===== src/rtl/conv2_pkg.sv =====
// Shared constants, FSM state encoding and bank indexing for the conv2 weight scheduler.
package conv2_pkg;
    localparam int WEIGHT_W    = 8;
    localparam int KERNEL_SIZE = 3;
    localparam int IN_CH       = 4;
    localparam int OUT_CH      = 16;
    localparam int DEPTH       = KERNEL_SIZE * IN_CH * OUT_CH;
    localparam int ADDR_W      = 8;
    localparam int BUS_W       = WEIGHT_W * OUT_CH;

    typedef enum logic [2:0] {
        IDLE    = 3'd0,
        LOAD    = 3'd1,
        WAIT_GO = 3'd2,
        ISSUE   = 3'd3,
        DONE    = 3'd4
    } state_t;

    // Weight order in ROM and bank: output channel major, then input channel, then kernel row.
    function automatic logic [ADDR_W-1:0] idx(input int oc, input int ch, input logic [1:0] row);
        return ADDR_W'(oc * KERNEL_SIZE * IN_CH + ch * KERNEL_SIZE + int'(row));
    endfunction
endpackage


===== src/rtl/conv2_weight_sched_wbank.sv =====
// Register-file bank holding one full conv2 weight set, with a single write port and
// a kernel-row read mux that fans out to all input-channel buses at once.
module conv2_wbank
    import conv2_pkg::*;
(
    input  logic                      clk,
    input  logic                      rst_n,
    input  logic                      we,
    input  logic [ADDR_W-1:0]         waddr,
    input  logic [WEIGHT_W-1:0]       wdata,
    input  logic [1:0]                row,
    output logic [IN_CH*BUS_W-1:0]    rdata
);
    logic [WEIGHT_W-1:0] mem [DEPTH];

    always_ff @(posedge clk) begin
        if (!rst_n) begin
            for (int i = 0; i < DEPTH; i++) mem[i] <= '0;
        end else if (we) begin
            mem[waddr] <= wdata;
        end
    end

    // Bus ch occupies rdata[ch*BUS_W +: BUS_W]; lane oc within it is oc*WEIGHT_W.
    for (genvar ch = 0; ch < IN_CH; ch++) begin : g_ch
        for (genvar oc = 0; oc < OUT_CH; oc++) begin : g_oc
            assign rdata[(ch*OUT_CH + oc)*WEIGHT_W +: WEIGHT_W] = mem[idx(oc, ch, row)];
        end
    end
endmodule


===== src/rtl/conv2_weight_sched.sv =====
// Layer-2 weight sequencer: bursts the ROM into the bank, then issues kernel rows 0..2
// to the MAC array over valid/ready once layer 1 has finished; DONE allows a bank replay.
module conv2_weight_sched
    import conv2_pkg::*;
(
    input  logic                        clk,
    input  logic                        rst_n,
    input  logic                        load_start,
    input  logic                        conv1_end,
    input  logic                        restart,
    output logic                        rom_en,
    output logic [ADDR_W-1:0]           rom_addr,
    input  logic [WEIGHT_W-1:0]         rom_dout,
    output logic                        w_valid,
    input  logic                        w_ready,
    output logic [1:0]                  w_row,
    output logic [WEIGHT_W*OUT_CH-1:0]  c2_w0,
    output logic [WEIGHT_W*OUT_CH-1:0]  c2_w1,
    output logic [WEIGHT_W*OUT_CH-1:0]  c2_w2,
    output logic [WEIGHT_W*OUT_CH-1:0]  c2_w3,
    output logic                        load_done,
    output logic                        sched_done,
    output logic                        busy
);
    // Handshake: a row transfers on any rising edge where w_valid && w_ready; while w_valid
    // is high, w_row and c2_w* do not change until that transfer happens.
    state_t                  state, state_nxt;
    logic [ADDR_W-1:0]       addr_cnt, rd_addr;
    logic                    rd_vld, go_seen, go, hs, enter_issue;
    logic [1:0]              rd_row;
    logic [IN_CH*BUS_W-1:0]  bank_row, w_bus;

    assign go          = go_seen | conv1_end;
    assign hs          = w_valid & w_ready;
    assign enter_issue = (state_nxt == ISSUE) && (state != ISSUE);
    assign rd_row      = enter_issue ? 2'd0 : ((w_row == 2'd2) ? 2'd2 : w_row + 2'd1);

    conv2_wbank u_bank (
        .clk   (clk),
        .rst_n (rst_n),
        .we    (rd_vld),
        .waddr (rd_addr),
        .wdata (rom_dout),
        .row   (rd_row),
        .rdata (bank_row)
    );

    always_ff @(posedge clk) begin
        if (!rst_n) state <= IDLE;
        else        state <= state_nxt;
    end

    always_comb begin
        state_nxt = state;
        case (state)
            IDLE:    if (load_start) state_nxt = LOAD;
            LOAD:    if (rd_vld && rd_addr == ADDR_W'(DEPTH - 1)) state_nxt = WAIT_GO;
            WAIT_GO: if (go) state_nxt = ISSUE;
            ISSUE:   if (hs && w_row == 2'd2) state_nxt = DONE;
            DONE: begin
                if (load_start)   state_nxt = LOAD;
                else if (restart) state_nxt = ISSUE;
            end
            default: state_nxt = IDLE;
        endcase
    end

    always_comb begin
        rom_en     = (state == LOAD) && (addr_cnt < ADDR_W'(DEPTH));
        rom_addr   = addr_cnt;
        load_done  = (state == WAIT_GO) || (state == ISSUE) || (state == DONE);
        sched_done = (state == DONE);
        busy       = (state == LOAD) || (state == ISSUE);
    end

    always_ff @(posedge clk) begin
        if (!rst_n) begin
            addr_cnt <= '0;
            rd_vld   <= 1'b0;
            rd_addr  <= '0;
            go_seen  <= 1'b0;
            w_valid  <= 1'b0;
            w_row    <= 2'd0;
            w_bus    <= '0;
        end else begin
            rd_vld  <= rom_en;
            rd_addr <= rom_addr;
            // Held at zero outside LOAD so every burst starts at address 0.
            if (state != LOAD)  addr_cnt <= '0;
            else if (rom_en)    addr_cnt <= addr_cnt + ADDR_W'(1);

            if (enter_issue)    go_seen <= 1'b0;
            else if (conv1_end) go_seen <= 1'b1;

            if (enter_issue) begin
                w_valid <= 1'b1;
                w_row   <= 2'd0;
                w_bus   <= bank_row;
            end else if (state == ISSUE && hs) begin
                if (w_row == 2'd2) begin
                    w_valid <= 1'b0;
                end else begin
                    w_row <= w_row + 2'd1;
                    w_bus <= bank_row;
                end
            end
        end
    end

    assign c2_w0 = w_bus[0*BUS_W +: BUS_W];
    assign c2_w1 = w_bus[1*BUS_W +: BUS_W];
    assign c2_w2 = w_bus[2*BUS_W +: BUS_W];
    assign c2_w3 = w_bus[3*BUS_W +: BUS_W];
endmodule


===== config.mk =====
export PLATFORM = asap7
export DESIGN_NAME = conv2_weight_sched
export DESIGN_NICKNAME = d
export VERILOG_FILES = /design/src/rtl/conv2_pkg.sv /design/src/rtl/conv2_weight_sched_wbank.sv /design/src/rtl/conv2_weight_sched.sv
export SDC_FILE = /design/constraint.sdc
export NUM_CORES = 2
export LEC_CHECK = 0
export ABC_CLOCK_PERIOD_IN_PS = 680
export BUFFER_PORTS_ARGS = -buffer_cell BUFx2_ASAP7_75t_R
export CAP_MARGIN = 10
export CORE_MARGIN = 1.5
export CORE_UTILIZATION = 25
export CORNER = TC
export DETAILED_ROUTE_END_ITERATION = 8
export PLACE_DENSITY = 0.38
export SLEW_MARGIN = 20
export SYNTH_ARGS = -nofsm -noshare
export SYNTH_HDL_FRONTEND = slang
export SYNTH_HIERARCHICAL = 1
export SYNTH_MINIMUM_KEEP_SIZE = 0
export SYNTH_SLANG_ARGS = --single-unit

===== constraint.sdc =====
# times in ps, capacitances in fF
create_clock -name clk -period 680 [get_ports clk]
set_input_delay 34 -clock clk [delete_from_list [all_inputs] [get_ports clk]]
set_output_delay 34 -clock clk [all_outputs]
set_load 1 [all_outputs]

==> results.yml <==
floorplanning:
  die_w_um: 83.3
  dieArea_um2: 6930
  start_util: 0.251
  rows: 296
  chipHeight_um: 83.3
  ios: 541
  fp.coreArea_um2: 6410
pwr:
  p_sw_frac: 0.213
  comb_power_share: 0.024
  power.density_nw_per_um2: 4530
  switchingPower_mw: 1.65
  pwr-share-seq: 0.470
  p_int_mw: 6.08
  leakage_nw: 1960
  ir_drop_mv: 2.57
  clockPowerShare: 0.506
  p_total_mw: 7.73
grt:
  first_global_vias: 103933
  grt_start_max_net_pins: 146
  grt_usage: 0.0916
  grt_overflow: 0
  grt_pass1_wl_mm: 76.4
sta:
  slew_violations: 0
  rsz0062_at_grt: "no"
  hold_ws_ps: 31.0
  hold_viol: 0
  clock.fmax_mhz: 1640
  worst_slack_ps: 71.1
  fin_crit_sh: 0.895
  finalSetupViolations: 0
  finalClockSkew_ps: 12.0
  min_period_ps: 609
  slew-limit-headroom: 0.101
  tightest_slew_ps: 288
  finalSetupTns_ps: 0
synthesis:
  netlist_area_um2: 1610
  ys.warnings.count: 33
  synth.top_cell.area_share: 0.377
  syn_avg_cell_area_um2: 0.112
  synth_top_area_cell: "DFFHQNx1"
  yosysSeqAreaShare: 0.377
  postSynthCellCount: 14440
  syn-num-nets: 14454
  synthTopCellsByArea: "DFFHQNx1, AO21x1, AND2x2"
  ys_types: 35
  synth-seq-cells: 2080
clocking:
  cts_buffers: 140
  cts_tree: "built"
  clockBufferDepth: 4
  ctsHoldBuffers: 65
  h-tree-depth: 4
  cts_setup_buffers: 0
  path_clk_slew_ps: 16
  root_buffer: "BUFx16f"
  cts_sinks: 2080
  clkLatencyLatePin_ps: 133
detailed_routing:
  wirelength_mm: 55.9
  drt_iter0_drc: 2474
  vias: 120700
  ant_nets: 0
  drt_first_pass_iters: 4
  viasPerCell: 7.87
  wire_per_inst_um: 3.65
  drc_errors: 0
worst_setup_path:
  worstPathArrival_ps: 719
  cp-start-kind: "flip-flop"
  cp-end-kind: "flip-flop"
  required_ps: 790
  path_max_fanout: 72
  crit_type: "reg2reg"
finish:
  nNetsFinal: 14202
  final_cell_mix: "AO21x1, INVx1, DFFHQNx1"
  fin_cells: 15334
  final_util: 0.266
  final_common_cell: "AO21x1"
  drive_gt1_frac: 0.266
  diodes: 0
  syn2layout_area_growth_pct: 6.07
  final_area_um2: 1710
placed_design:
  place_congestion: 0.549
  dpl_worst_slack_ps: 106
  port_buffers: 540
  post-dp-hpwl_mm: 35.6
  place_area_um2: 1620
  dp_cells: 15001
min_path:
  hold_class: "in2reg"
run:
  drv_cap: 0
outcome:
  status: "finished, final reports clean"
sequential cells by signal, indices dropped and copies added (netlist names):
register / flops
rd_vld: 1
w_valid: 1
rd_addr: 8
rom_addr: 8
state: 3
w_row: 2
go_seen: 1
w_bus: 512
u_bank/mem: 1544
cells by family after synthesis:
group                  after synthesis  share of synthesized area
AO/OA/AOI/OAI                     3633                      0.208
XOR/XNOR                             6                   0.000598
flip-flops                        2080                      0.377
buffers and inverters             3429                      0.121
AND/OR/NAND/NOR                   5292                      0.294
per-layer routing:
layer / track usage / routed length [µm] / up-vias
M7: 0 / 0 / -
M4: 0.0155 / 2650 / 601
M2: 0.233 / 25800 / 69611
M5: 0.00985 / 860 / 0
M3: 0.185 / 26600 / 4157
M1: - / - / 46331
M6: 0 / 0 / 0
worst paths after layout:
| check | slack [ps] | cells after the start | endpoint | start |
|---|---|---|---|---|
| hold / removal | 31 | 5 | u_bank/mem[12][6] | rst_n |
| hold reg to reg | 70 | 2 | u_bank/mem[192][6] | u_bank/mem[192][6] |
| setup reg to reg | 71 | 11 | w_bus[404] | state[0] |
| setup / recovery | 71 | 11 | w_bus[404] | state[0] |
cell type report:
class                   instances  area (µm²)
repair buffers                949        93.1
multi-input cells            8931         810
clock buffers                 228        73.9
inverters                    2086        91.3
fillers                     29509        4710
flip-flops and latches       2080         607
well taps                    1039        30.3
clock inverters                21        3.15
power groups by stage:
stage	combinational, mW	clock [mW]	sequential (mW)
floorplan	0.135	0	3.75
global placement	0.175	0	3.75
detailed placement	0.176	0	3.75
CTS	0.185	3.96	3.64
global route	0.200	4.07	3.62
finish	0.188	3.91	3.63
cell usage after synthesis (all sizes together):
| cell type | number |
|---|---|
| AND2 | 1971 |
| AND3 | 1542 |
| AND4 | 527 |
| AND5 | 5 |
| AO21 | 3077 |
| AO32 | 1 |
| AOI21 | 7 |
| BUF | 1343 |
| DFFHQN | 2080 |
| INV | 2086 |
| NAND2 | 702 |
| NAND3 | 1 |
| NOR2 | 511 |
| NOR3 | 1 |
| OA21 | 13 |
| OA211 | 529 |
| OA31 | 1 |
| OAI21 | 4 |
| OAI22 | 1 |
| OR2 | 3 |
| OR3 | 8 |
| OR4 | 11 |
| OR5 | 10 |
| XNOR2 | 5 |
| XOR2 | 1 |
worst max-delay path: stages (launching register included):
cell and delay (ps):
DFFHQNx1 74, INVx1 30, AND3x1 42, AND5x1 52, OAI22x1 28, AND2x4 46
BUFx10 73, NAND2x1 45, OA211x2 34, AO21x1 17, AND2x2 19, AO21x1 18
No activity file was read; power rests on OpenSTA's default activity.
